$ cat config.mk
export PLATFORM = asap7
export DESIGN_NAME = udp_encoder
export DESIGN_NICKNAME = d
export VERILOG_FILES = /design/src/rtl/udp_pkg.sv /design/src/rtl/udp_csum_acc.sv /design/src/rtl/udp_encoder.sv
export SDC_FILE = /design/constraint.sdc
export NUM_CORES = 1
export LEC_CHECK = 0
export BUFFER_PORTS_ARGS = -buffer_cell BUFx3_ASAP7_75t_R
export CORE_MARGIN = 2.5
export CORE_UTILIZATION = 55
export CORNER = BC
export CTS_CLUSTER_DIAMETER = 30
export DETAILED_ROUTE_END_ITERATION = 16
export PLACE_DENSITY = 0.83
export SYNTH_ARGS = -nofsm -noshare
export SYNTH_HDL_FRONTEND = slang
export SYNTH_HIERARCHICAL = 1
export SYNTH_MINIMUM_KEEP_SIZE = 0
export SYNTH_SLANG_ARGS = --single-unit
$ cat constraint.sdc
# times in ps, capacitances in fF
create_clock -name clk -period 650 [get_ports clk]
set_input_delay 97.5 -clock clk [delete_from_list [all_inputs] [get_ports clk]]
set_output_delay 97.5 -clock clk [all_outputs]
set_load 0.5 [all_outputs]
$ cat src/rtl/udp_pkg.sv
// udp_pkg: constants, sequencer state encoding and datapath helpers shared by
// the UDP encoder and its ones'-complement accumulator.
package udp_pkg;

    localparam logic [7:0]  UDP_PROTO     = 8'h11;
    localparam int          UDP_HDR_BYTES = 8;
    localparam logic [15:0] UDP_MAX_DATA  = 16'hFFF7;

    // Payload word counter width: ceil(UDP_MAX_DATA/4) fits in 15 bits.
    localparam int WCNT_W = 15;

    typedef enum logic [2:0] {
        S_IDLE = 3'd0,
        S_SUM  = 3'd1,
        S_HDR1 = 3'd2,
        S_HDR2 = 3'd3,
        S_SEND = 3'd4,
        S_DONE = 3'd5
    } udp_state_e;

    // Zero the bytes of the final payload word that lie past len_data.
    // rem is len_data[1:0]; rem==0 means the last word is fully populated.
    function automatic logic [31:0] udp_mask_last(input logic [31:0] w,
                                                  input logic        last,
                                                  input logic [1:0]  rem);
        logic [31:0] m;
        m = 32'hFFFF_FFFF;
        if (last) begin
            case (rem)
                2'd1:    m = 32'hFF00_0000;
                2'd2:    m = 32'hFFFF_0000;
                2'd3:    m = 32'hFFFF_FF00;
                default: m = 32'hFFFF_FFFF;
            endcase
        end
        return w & m;
    endfunction

    // 16-bit ones'-complement add with end-around carry.
    function automatic logic [15:0] oc_add16(input logic [15:0] a,
                                             input logic [15:0] b);
        logic [16:0] s;
        s = {1'b0, a} + {1'b0, b};
        return s[15:0] + {15'd0, s[16]};
    endfunction

endpackage

$ cat src/rtl/udp_csum_acc.sv
// udp_csum_acc: 16-bit ones'-complement accumulator with clear, seed and
// add-both-halves-of-a-word. Clear beats seed, seed beats add.
module udp_csum_acc
    import udp_pkg::*;
(
    input  logic        clk_i,
    input  logic        rst_ni,
    input  logic        clr_i,
    input  logic        seed_en_i,
    input  logic [15:0] seed_i,
    input  logic        add_en_i,
    input  logic [31:0] word_i,
    output logic [15:0] sum_o
);

    logic [15:0] acc_q, acc_d;

    // Next accumulator value
    always_comb begin
        acc_d = acc_q;
        if (clr_i) begin
            acc_d = '0;
        end else if (seed_en_i) begin
            acc_d = seed_i;
        end else if (add_en_i) begin
            acc_d = oc_add16(oc_add16(acc_q, word_i[31:16]), word_i[15:0]);
        end
    end

    // Accumulator register
    always_ff @(posedge clk_i or negedge rst_ni) begin
        if (!rst_ni) begin
            acc_q <= '0;
        end else begin
            acc_q <= acc_d;
        end
    end

    assign sum_o = acc_q;

endmodule

$ cat src/rtl/udp_encoder.sv
// udp_encoder: emits a UDP datagram (header + payload) as 32-bit big-endian
// words. With CHECKSUM_EN defined a first read pass over the payload computes
// the checksum; without it the checksum field is 0000 and the header goes out
// one cycle after start.
module udp_encoder
    import udp_pkg::*;
#(
    parameter int ADDR_W = 14
) (
    input  logic              clk,
    input  logic              reset,
    input  logic              start,
    input  logic [31:0]       src_ip,
    input  logic [31:0]       dest_ip,
    input  logic [15:0]       src_port,
    input  logic [15:0]       dest_port,
    input  logic [15:0]       len_data,
    output logic              rd_en,
    output logic [ADDR_W-1:0] rd_addr,
    input  logic [31:0]       rd_data,
    output logic [31:0]       data_udp,
    output logic              wr_en,
    output logic [15:0]       len_udp,
    output logic              fin,
    output logic              err
);

    localparam logic [WCNT_W-1:0] W_ONE = WCNT_W'(1);
    localparam logic [ADDR_W-1:0] A_ONE = ADDR_W'(1);

    udp_state_e        state_q;
    logic              rd_en_q, wr_en_q, fin_q, err_q;
    logic [ADDR_W-1:0] rd_addr_q;
    logic [31:0]       data_q;
    logic [15:0]       len_udp_q, sport_q, dport_q;
    logic [1:0]        rem_q;
    logic [WCNT_W-1:0] nwords_q, rd_cnt_q, wcnt_q;

    logic [16:0]       len_rnd;
    logic [WCNT_W-1:0] nwords_in;
    logic [15:0]       len_udp_in;
    logic              last_word, rd_more;
    logic [31:0]       pay_word;
    logic [15:0]       csum_field;

    assign len_rnd    = {1'b0, len_data} + 17'd3;
    assign nwords_in  = len_rnd[16:2];
    assign len_udp_in = len_data + 16'(UDP_HDR_BYTES);
    assign last_word  = (wcnt_q == nwords_q - W_ONE);
    assign rd_more    = (rd_cnt_q < nwords_q);
    assign pay_word   = udp_mask_last(rd_data, last_word, rem_q);

`ifdef CHECKSUM_EN
    logic        rvld_q;
    logic [15:0] seed_val, acc_sum, csum_inv;

    // Pseudo-header + UDP header seed; length appears twice (pseudo-header and header)
    always_comb begin
        seed_val = oc_add16(src_ip[31:16], src_ip[15:0]);
        seed_val = oc_add16(seed_val, dest_ip[31:16]);
        seed_val = oc_add16(seed_val, dest_ip[15:0]);
        seed_val = oc_add16(seed_val, {8'h00, UDP_PROTO});
        seed_val = oc_add16(seed_val, len_udp_in);
        seed_val = oc_add16(seed_val, src_port);
        seed_val = oc_add16(seed_val, dest_port);
        seed_val = oc_add16(seed_val, len_udp_in);
    end

    udp_csum_acc u_acc (
        .clk_i    (clk),
        .rst_ni   (reset),
        .clr_i    (state_q == S_DONE && !start),
        .seed_en_i(state_q == S_IDLE && start),
        .seed_i   (seed_val),
        .add_en_i (state_q == S_SUM && rvld_q),
        .word_i   (pay_word),
        .sum_o    (acc_sum)
    );

    // A computed 0000 is sent as FFFF since 0000 means "no checksum" on the wire
    assign csum_inv   = ~acc_sum;
    assign csum_field = (csum_inv == 16'h0000) ? 16'hFFFF : csum_inv;
`else
    logic unused_ip;
    assign unused_ip  = ^{src_ip, dest_ip};
    assign csum_field = 16'h0000;
`endif

    // Datagram sequencer: registered outputs, reads run one word ahead of emission
    always_ff @(posedge clk or negedge reset) begin
        if (!reset) begin
            state_q   <= S_IDLE;
            rd_en_q   <= 1'b0;
            rd_addr_q <= '0;
            data_q    <= '0;
            wr_en_q   <= 1'b0;
            len_udp_q <= '0;
            fin_q     <= 1'b0;
            err_q     <= 1'b0;
            sport_q   <= '0;
            dport_q   <= '0;
            rem_q     <= '0;
            nwords_q  <= '0;
            rd_cnt_q  <= '0;
            wcnt_q    <= '0;
`ifdef CHECKSUM_EN
            rvld_q    <= 1'b0;
`endif
        end else begin
            rd_en_q <= 1'b0;
            wr_en_q <= 1'b0;
            err_q   <= 1'b0;
            data_q  <= '0;
`ifdef CHECKSUM_EN
            rvld_q  <= rd_en_q;
`endif
            case (state_q)
                S_IDLE: begin
                    if (start) begin
                        if (len_data > UDP_MAX_DATA) begin
                            err_q <= 1'b1;
                        end else begin
                            sport_q   <= src_port;
                            dport_q   <= dest_port;
                            rem_q     <= len_data[1:0];
                            nwords_q  <= nwords_in;
                            len_udp_q <= len_udp_in;
                            rd_addr_q <= '0;
                            wcnt_q    <= '0;
`ifdef CHECKSUM_EN
                            if (nwords_in != '0) begin
                                state_q  <= S_SUM;
                                rd_en_q  <= 1'b1;
                                rd_cnt_q <= W_ONE;
                            end else begin
                                state_q  <= S_HDR1;
                                wr_en_q  <= 1'b1;
                                data_q   <= {src_port, dest_port};
                                rd_cnt_q <= '0;
                            end
`else
                            state_q  <= S_HDR1;
                            wr_en_q  <= 1'b1;
                            data_q   <= {src_port, dest_port};
                            rd_en_q  <= (nwords_in != '0);
                            rd_cnt_q <= (nwords_in != '0) ? W_ONE : '0;
`endif
                        end
                    end
                end
`ifdef CHECKSUM_EN
                S_SUM: begin
                    if (rd_more) begin
                        rd_en_q   <= 1'b1;
                        rd_addr_q <= rd_addr_q + A_ONE;
                        rd_cnt_q  <= rd_cnt_q + W_ONE;
                    end
                    if (rvld_q) begin
                        wcnt_q <= wcnt_q + W_ONE;
                        // Last word lands in the accumulator this edge; restart reads for emission
                        if (last_word) begin
                            state_q   <= S_HDR1;
                            wr_en_q   <= 1'b1;
                            data_q    <= {sport_q, dport_q};
                            rd_en_q   <= 1'b1;
                            rd_addr_q <= '0;
                            rd_cnt_q  <= W_ONE;
                            wcnt_q    <= '0;
                        end
                    end
                end
`endif
                S_HDR1: begin
                    state_q <= S_HDR2;
                    wr_en_q <= 1'b1;
                    data_q  <= {len_udp_q, csum_field};
                    if (rd_more) begin
                        rd_en_q   <= 1'b1;
                        rd_addr_q <= rd_addr_q + A_ONE;
                        rd_cnt_q  <= rd_cnt_q + W_ONE;
                    end
                end
                S_HDR2, S_SEND: begin
                    if (wcnt_q == nwords_q) begin
                        state_q <= S_DONE;
                        fin_q   <= 1'b1;
                    end else begin
                        state_q <= S_SEND;
                        wr_en_q <= 1'b1;
                        data_q  <= pay_word;
                        wcnt_q  <= wcnt_q + W_ONE;
                        if (rd_more) begin
                            rd_en_q   <= 1'b1;
                            rd_addr_q <= rd_addr_q + A_ONE;
                            rd_cnt_q  <= rd_cnt_q + W_ONE;
                        end
                    end
                end
                S_DONE: begin
                    if (!start) begin
                        state_q   <= S_IDLE;
                        fin_q     <= 1'b0;
                        len_udp_q <= '0;
                    end
                end
                default: state_q <= S_IDLE;
            endcase
        end
    end

    assign rd_en    = rd_en_q;
    assign rd_addr  = rd_addr_q;
    assign data_udp = data_q;
    assign wr_en    = wr_en_q;
    assign len_udp  = len_udp_q;
    assign fin      = fin_q;
    assign err      = err_q;

endmodule
==> impl_metrics.yaml, run 1 <==
timing:
  finalCritPeriodShare_pct: 60.0
  fin_ws_ps: 260
  rsz0062_at_grt: "no"
  finalSetupViolations: 0
  slew_headroom_pct: 43.4
  clock.fmax_mhz: 2560
  final.setup_skew_ps: 7.77
  tightest_slew_ps: 181
  hold_viol: 0
  final_max_slew_viol_count: 0
  finalSetupTns_ps: 0
  whs_ps: 38.2
  min_period_ps: 390
floorplan:
  fp.coreArea_sq_um: 179
  row_count: 49
  die-area_sq_um: 346
  die_h_um: 18.6
  die_w_um: 18.6
  io_pins: 213
  initial_core_util_pct: 56.7
critical_path:
  r2r_end: "rd_addr[9]$_DFFE_PN0P_"
  cp-end-kind: "register"
  required_ps: 693
  startpoint_type: "primary input"
  worstPathCellList: "BUFx3 > AND5x1 > AND3x1 > NAND2x1 > AND2x2 > AO21x1 > AND3x1 > AO32x1"
  crit_type: "primary input to register"
  reg2reg_slack_ps: 297
  max_stage_delay_ps: 77
  cpMostUsedCell: "AND3x1"
  worstReg2RegStart: "state_q[2]$_DFFE_PN0P_"
  rr_worst_depth: 5
  cp_data_arrival_time_ps: 433
  critPathSlowestCell: "AND2x2"
  cp_max_fo: 45
drt:
  wirelength_um: 2450
  vias_per_cell: 7.39
  via_count: 7942
  drc: 0
  firstDrtPassIters: 4
  drtIter0Drc: 275
  ant_nets: 0
  post_drt_wl_per_cell_um: 2.28
run:
  drv_cap: 0
finish:
  stdcell_count: 1075
  nets: 1111
  final_cell_area_sq_um: 125
  area_growth_pct: 22.8
  fin_util_pct: 69.6
  drive_above_1_share_pct: 34.3
  diodes: 0
synth:
  synthTopCellsByCount: "DFFASRHQNx1 (116), INVx1 (112), AND3x1 (43)"
  ys_ff_latch: 116
  synthArstFlopShare_pct: 100
  synth_most_common_cell: "DFFASRHQNx1"
  synth_top_area_cell: "DFFASRHQNx1"
  synthCells: 717
  synth_seq_area_share_pct: 43.3
  synth_cell_types: 42
  avgSynthCellArea_sq_um: 0.142
  ys_warn_count: 32
  synth_ff_type: "DFFASRHQNx1"
  netlist.area_leader.share_pct: 43.3
  syn_area_sq_um: 102
  synth_area_leaders: "DFFASRHQNx1 (43%), XOR2x2 (5.7%), INVx1 (4.8%)"
placement:
  numPortBuffers: 148
  dp.cells: 1043
  routabilityCongestion: 0.567
  dpl.hpwl_um: 1840
  pre_cts_ws_ps: 214
  dpl_cell_area_sq_um: 120
power:
  ir_drop_v: 0.00290
  power.total_mw: 1.36
  p_per_area_mw_per_mm2: 10900
  p_leak_nw: 65.9
cts:
  cts_root_buffer: "BUFx4"
  h-tree-depth: 4
  cts_made_buffers: 17
  postCtsHoldBufs: 0
  cts.sinks: 116
  clockBufferDepth: 2
  clkSlewWorstSetupHoldPaths_ps: 11
  postCtsSetupBuffers: 0
  post_cts_resized: 0
  cts_tree: "built"
  clk_latency_ps: 65
global_route:
  grt_pass1_vias: 6858
  grt_first_pass_wirelength_um: 3700
  grt_start_max_net_pins: 67
  globalRouteOverflowTotal: 0
  track_usage_pct: 8.33
hold_path:
  min_to: "len_udp[7]$_DFFE_PN0P_"
  hold_path_class: "register to register"
  whs_path_depth: 1
  min-delay-start: "len_udp[7]$_DFFE_PN0P_"
run_status:
  outcome: "complete, no violations"
## cell type report
type                       count  area, sq um
multi-input combinational    450         49.5
tap                           98         2.86
timing repair buffer         150         13.1
fill                         873         54.5
tie                          116         5.07
inverter                     113         4.96
sequential                   116         44.0
clock inverter                 9        0.787
clock buffer                  23         4.49
## critical path, delay by kind of cell
| family | cells | cell delay, ps |
|---|---|---|
| buffers and inverters | 1 | 16 |
| AND/OR/NAND/NOR | 5 | 234 |
| AO/OA/AOI/OAI | 2 | 70 |
## layer usage
| metal | global-route usage, % | wire, um | share of wire, % | vias to the layer above |
|---|---|---|---|---|
| M2 | 17.8 | 817 | 33 | 4291 |
| M4 | 2.92 | 273 | 11 | 148 |
| M7 | 0 | 0 | 0 | - |
| M3 | 16.0 | 1150 | 47 | 623 |
| M5 | 4.24 | 208 | 8.5 | 2 |
| M6 | 0 | 0 | 0 | 2 |
| M1 | - | - | - | 2876 |
## cells in the final DEF (no fill, tap or decap), types with 27 or more instances in the layout
cell type,Yosys,layout
OA21x2,28,28
INVx1,112,112
AO21x1,42,42
XOR2x2,36,36
OR3x1,40,40
BUFx3,6,150
TIEHIx1,1,116
AND2x2,34,34
AND3x1,43,43
NAND2x1,27,27
DFFASRHQNx1,116,116
AO32x1,34,34
## sequential cells by signal, indices dropped and copies added, names as in the netlist
name and cells:
nwords_q 15, data_udp 32, wr_en 1, wcnt_q 15
fin 1, len_udp 16, rd_cnt_q 15, rem_q 2
rd_addr 14, rd_en 1, state_q 3, err 1
## worst max path at each step
| stage | startpoint | endpoint | slack [ps] | cells past startpoint |
|---|---|---|---|---|
| 2_1_floorplan | len_data[3] | len_udp[14]$_DFFE_PN0P_ | 321 | 11 |
| 3_3_place_gp | len_data[3] | rd_addr[9]$_DFFE_PN0P_ | 213 | 8 |
| 3_5_place_dp | len_data[3] | rd_addr[9]$_DFFE_PN0P_ | 214 | 8 |
| 4_1_cts | len_data[3] | rd_addr[9]$_DFFE_PN0P_ | 272 | 8 |
| 5_1_grt | len_data[3] | rd_addr[9]$_DFFE_PN0P_ | 253 | 8 |
| 6_report | len_data[3] | rd_addr[9]$_DFFE_PN0P_ | 260 | 8 |
## cells by family after synthesis
group,share of synthesized area [%]
flip-flops,43.3
buffers and inverters,7.97
adder cells (fa/ha/maj),0.258
XOR/XNOR,8.85
other,0.0430
AND/OR/NAND/NOR,19.8
AO/OA/AOI/OAI,19.8
## where the power goes
group	internal [mW]	switching [mW]	total (mW)
logic	0.321	0.290	0.611
clock network	0.200	0.124	0.324
registers	0.342	0.0866	0.428
(Power assumes the default switching activity.)
==> run 2, diff against run 1 <==
--- a/config.mk
+++ b/config.mk
@@ -7,11 +7,11 @@
 export LEC_CHECK = 0
 export BUFFER_PORTS_ARGS = -buffer_cell BUFx3_ASAP7_75t_R
 export CORE_MARGIN = 2.5
-export CORE_UTILIZATION = 55
+export CORE_UTILIZATION = 54
 export CORNER = BC
 export CTS_CLUSTER_DIAMETER = 30
 export DETAILED_ROUTE_END_ITERATION = 16
-export PLACE_DENSITY = 0.83
+export PLACE_DENSITY = 0.82
 export SYNTH_ARGS = -nofsm -noshare
 export SYNTH_HDL_FRONTEND = slang
 export SYNTH_HIERARCHICAL = 1
==> constraint.sdc (replaced) <==
# times in ps, capacitances in fF
create_clock -name clk -period 370 [get_ports clk]
set_input_delay 55.5 -clock clk [delete_from_list [all_inputs] [get_ports clk]]
set_output_delay 55.5 -clock clk [all_outputs]
set_load 0.5 [all_outputs]
==> impl_metrics.yaml, run 2 (synthesized netlist as in run 1, its figures left out) <==
placement:
  routabilityCongestion: 0.583
  numPortBuffers: 148
  pre_cts_ws_ps: 47.8
  dpl.hpwl_um: 1890
cts:
  cts.sinks: 116
  cts_made_buffers: 17
  clkSlewWorstSetupHoldPaths_ps: 11
  cts_tree: "built"
  clockBufferDepth: 2
  post_cts_resized: 0
  postCtsSetupBuffers: 0
  cts_root_buffer: "BUFx4"
  h-tree-depth: 4
  postCtsHoldBufs: 0
  clk_latency_ps: 62
drt:
  via_count: 7826
  firstDrtPassIters: 4
  wirelength_um: 2430
  vias_per_cell: 7.21
  ant_nets: 0
  post_drt_wl_per_cell_um: 2.24
  drc: 0
  drtIter0Drc: 220
floorplan:
  row_count: 50
  initial_core_util_pct: 55.1
  fp.coreArea_sq_um: 184
  die_w_um: 18.7
  die-area_sq_um: 350
  io_pins: 213
  die_h_um: 18.7
critical_path:
  startpoint_type: "register"
  cp_max_fo: 11
  required_ps: 415
  cp_num_buf_inv: 0
  cp-end-kind: "register"
  reg2reg_slack_ps: 41
  crit_family: "compound AO/OA/AOI/OAI gates"
  crit_type: "register to register"
  worstPathCellList: "XOR2x1 > OR4x1 > OR5x1 > OAI21x1 > AOI221x1 > AO21x1 > AND3x1 > NOR3x1"
  cp_data_arrival_time_ps: 374
  critPathSlowestCell: "DFFASRHQNx1"
  max_stage_delay_ps: 61
finish:
  drive_above_1_share_pct: 34.9
  area_growth_pct: 23.8
  largest_register_ffs: 32
  fin_util_pct: 68.3
  layout.cells.most_common: "BUFx3"
  nets: 1120
  diodes: 0
  final_cell_mix: "BUFx3 (157), DFFASRHQNx1 (116), TIEHIx1 (116)"
timing:
  final_max_slew_viol_count: 0
  final.setup_skew_ps: 4.35
  fin_ws_ps: 41.3
  min_period_ps: 329
  clock.fmax_mhz: 3040
  hold_viol: 0
  slew_headroom_pct: 63.8
  finalSetupViolations: 0
  tightest_slew_ps: 116
  finalSetupTns_ps: 0
  finalCritPeriodShare_pct: 88.8
  rsz0062_at_grt: "no"
run:
  drv_cap: 0
global_route:
  grt_start_max_net_pins: 46
  grt_pass1_vias: 7117
  grt_first_pass_wirelength_um: 3690
  globalRouteOverflowTotal: 0
  track_usage_pct: 8.23
power:
  p_per_area_mw_per_mm2: 19000
  power.total_mw: 2.39
  ir_drop_v: 0.00500
  p_leak_nw: 66.8
run_status:
  outcome: "complete, no violations"
hold_path:
  hold_path_class: "primary input to asynchronous set/reset pin"
run 2: routing by layer:
metal	global-route usage, %	wire length (um)
M6	0	0
M7	0	0
M4	2.42	259
M2	17.1	787
M5	4.01	204
M3	16.7	1180
run 2: worst paths after layout:
path | startpoint | endpoint | cells past startpoint
max in group asynchronous | reset | wcnt_q[10]$_DFFE_PN0P_ | 2
max reg2reg | nwords_q[5]$_DFFE_PN0P_ | rd_addr[12]$_DFFE_PN0P_ | 8
min in group clk | dest_port[6] | data_udp[6]$_DFF_PN0_ | 2
max | nwords_q[5]$_DFFE_PN0P_ | rd_addr[12]$_DFFE_PN0P_ | 8
min reg2reg | len_udp[5]$_DFFE_PN0P_ | len_udp[5]$_DFFE_PN0P_ | 1
min | reset | data_udp[8]$_DFF_PN0_ | 1
run 2: layout make-up:
type	count	area, sq um
Fill cell	992	58.6
Multi-Input combinational cell	450	49.5
Sequential cell	116	44.0
Timing Repair Buffer	159	14.0
Tie cell	116	5.07
Inverter	113	4.96
Clock buffer	20	4.07
Tap cell	100	2.92
Clock inverter	12	1.33
run 2: per-stage QoR:
stage | cells | cell area [sq um] | hold WS [ps]
3_3_place_gp | 1054 | 120 | 38.0
4_1_cts | 1086 | 126 | 2.29
5_1_grt | 1086 | 126 | 1.61
2_1_floorplan | 832 | 107 | 36.9
3_5_place_dp | 1054 | 120 | 38.1
6_report | 1086 | 126 | 1.02
run 2: report_power, final:
group          internal [mW]  switching (mW)  leakage, nW  total [mW]
Sequential             0.600           0.148         12.6       0.748
Clock                  0.331           0.228         4.75       0.559
Combinational          0.576           0.510         49.5        1.09
==> run 3, diff against run 2 <==
--- a/config.mk
+++ b/config.mk
@@ -6,12 +6,14 @@
 export NUM_CORES = 1
 export LEC_CHECK = 0
 export BUFFER_PORTS_ARGS = -buffer_cell BUFx3_ASAP7_75t_R
+export CELL_PAD_IN_SITES_DETAIL_PLACEMENT = 0
+export CELL_PAD_IN_SITES_GLOBAL_PLACEMENT = 1
 export CORE_MARGIN = 2.5
-export CORE_UTILIZATION = 54
+export CORE_UTILIZATION = 43
 export CORNER = BC
 export CTS_CLUSTER_DIAMETER = 30
 export DETAILED_ROUTE_END_ITERATION = 16
-export PLACE_DENSITY = 0.82
+export PLACE_DENSITY_LB_ADDON = 0.1
 export SYNTH_ARGS = -nofsm -noshare
 export SYNTH_HDL_FRONTEND = slang
 export SYNTH_HIERARCHICAL = 1
==> constraint.sdc (replaced) <==
# times in ps, capacitances in fF
create_clock -name clk -period 370 [get_ports clk]
set_input_delay 18.5 -clock clk [delete_from_list [all_inputs] [get_ports clk]]
set_output_delay 18.5 -clock clk [all_outputs]
set_load 0.5 [all_outputs]
==> impl_metrics.yaml, run 3 (synthesized netlist as in run 1, its figures left out) <==
run_status:
  outcome: "complete, no violations"
placement:
  pre_cts_ws_ps: 48.6
  numPortBuffers: 148
  dp.cells: 1067
  dpl.hpwl_um: 1990
  routabilityCongestion: 0.561
power:
  p_per_area_mw_per_mm2: 18100
  ir_drop_v: 0.00568
  power.total_mw: 2.54
  p_leak_nw: 75.4
cts:
  clk_latency_ps: 61
  cts_tree: "built"
  clkSlewWorstSetupHoldPaths_ps: 11
  cts_root_buffer: "BUFx4"
  post_cts_resized: 0
  clockBufferDepth: 2
  h-tree-depth: 4
  cts.sinks: 116
  cts_made_buffers: 17
finish:
  stdcell_count: 1291
  fillers: 1249
  area_growth_pct: 37.9
  layout.cells.most_common: "BUFx2"
  nets: 1313
  largest_register_ffs: 32
  final_cell_mix: "BUFx2 (193), BUFx3 (159), DFFASRHQNx1 (116), TIEHIx1 (116), INVx1 (112)"
  drive_above_1_share_pct: 45.5
  diodes: 0
floorplan:
  die-area_sq_um: 415
  io_pins: 213
  die_w_um: 20.4
  row_count: 56
  die_h_um: 20.4
  fp.coreArea_sq_um: 232
  initial_core_util_pct: 43.8
timing:
  finalCritPeriodShare_pct: 87.9
  rsz0062_at_grt: "no"
  hold_viol: 0
  final_max_slew_viol_count: 0
  final.setup_skew_ps: 3.41
  whs_ps: 1.71
  min_period_ps: 325
  finalSetupTns_ps: 0
  finalSetupViolations: 0
  fin_ws_ps: 44.8
  tightest_slew_ps: 198
  slew_headroom_pct: 38.2
  clock.fmax_mhz: 3070
critical_path:
  cp_num_buf_inv: 0
  worstPathCellList: "XOR2x2 > OR4x1 > OR5x1 > OAI21x1 > AOI221x1 > AO21x1 > AND3x1 > NOR3x1"
  cp_data_arrival_time_ps: 370
  critPathSlowestCell: "DFFASRHQNx1"
  cp-end-kind: "register"
  worstReg2RegStart: "wcnt_q[13]$_DFFE_PN0P_"
  r2r_end: "rd_addr[12]$_DFFE_PN0P_"
  max_stage_delay_ps: 58
  crit_type: "register to register"
  cp_max_fo: 11
  required_ps: 415
  reg2reg_slack_ps: 45
  crit_family: "compound AO/OA/AOI/OAI gates"
  startpoint_type: "register"
  rr_worst_depth: 8
global_route:
  track_usage_pct: 7.99
  grt_first_pass_wirelength_um: 4260
  globalRouteOverflowTotal: 0
  grt_pass1_vias: 8267
  grt_start_max_net_pins: 68
drt:
  drc: 0
  ant_nets: 0
  topRoutingLayerUsed: "M5"
  wirelength_um: 2750
  vias_per_cell: 6.71
  drt-m2-wl_um: 936
  dr_wl_m4_um: 292
  drtIter0Drc: 230
  via_count: 8658
  post_drt_wl_per_cell_um: 2.13
  firstDrtPassIters: 3
  wl_m3_um: 1400
run:
  drv_cap: 0
hold_path:
  hold_path_class: "primary input to asynchronous set/reset pin"
-- run 3: power by group --
part           internal [mW]  switching, mW  leakage [nW]
Clock                  0.351          0.220          4.84
Combinational          0.671          0.563          58.0
Sequential             0.601          0.135          12.6
Total                   1.62          0.918          75.4
-- run 3: how the worst max path moves through the flow --
| stage | cells after the start | start | slack [ps] | to |
|---|---|---|---|---|
| final | 8 | wcnt_q[13]$_DFFE_PN0P_ | 45 | rd_addr[12]$_DFFE_PN0P_ |
| after global routing | 8 | wcnt_q[13]$_DFFE_PN0P_ | 32 | rd_addr[9]$_DFFE_PN0P_ |
| after CTS | 8 | wcnt_q[13]$_DFFE_PN0P_ | 45 | rd_addr[12]$_DFFE_PN0P_ |
| after detailed placement | 8 | wcnt_q[13]$_DFFE_PN0P_ | 49 | rd_addr[12]$_DFFE_PN0P_ |
| after global placement | 8 | wcnt_q[13]$_DFFE_PN0P_ | 50 | rd_addr[9]$_DFFE_PN0P_ |
| after floorplan | 9 | wcnt_q[13]$_DFFE_PN0P_ | 83 | rd_addr[12]$_DFFE_PN0P_ |
-- run 3: cell type report --
| cell class | instances | area, sq um | area share [%] |
|---|---|---|---|
| multi-input combinational | 450 | 49.5 | 35.3 |
| sequential | 116 | 44.0 | 31.4 |
| timing repair buffer | 352 | 28.1 | 20.0 |
| tie | 116 | 5.07 | 3.62 |
| inverter | 113 | 4.96 | 3.54 |
| clock buffer | 23 | 4.49 | 3.20 |
| tap | 112 | 3.27 | 2.33 |
| clock inverter | 9 | 0.802 | 0.572 |
-- run 3: worst min-delay path: stages --
cell and delay [ps]:
BUFx2 10, BUFx2 12, BUFx3 13, BUFx6f 32
-- run 3: metrics by stage --
step           utilization, %  area (sq um)
5_1_grt                  60.4           140
6_report                 60.4           140
3_5_place_dp             52.1           121
3_3_place_gp             52.1           121
4_1_cts                  60.4           140
2_1_floorplan               -           107
-- run 3: timing repair --
action,4_1_cts,5_1_grt
endpoints found under the hold margin,117,1
hold buffers,191,1
endpoints found under the setup margin,0,0
setup buffers,0,0
-- run 3: routing by layer --
metal / vias to the layer above / track usage (%)
M1: 3279 / -
M2: 4714 / 16.3
M3: 551 / 16.5
M4: 114 / 3.51
M5: 0 / 2.60
M6: 0 / 0
M7: - / 0
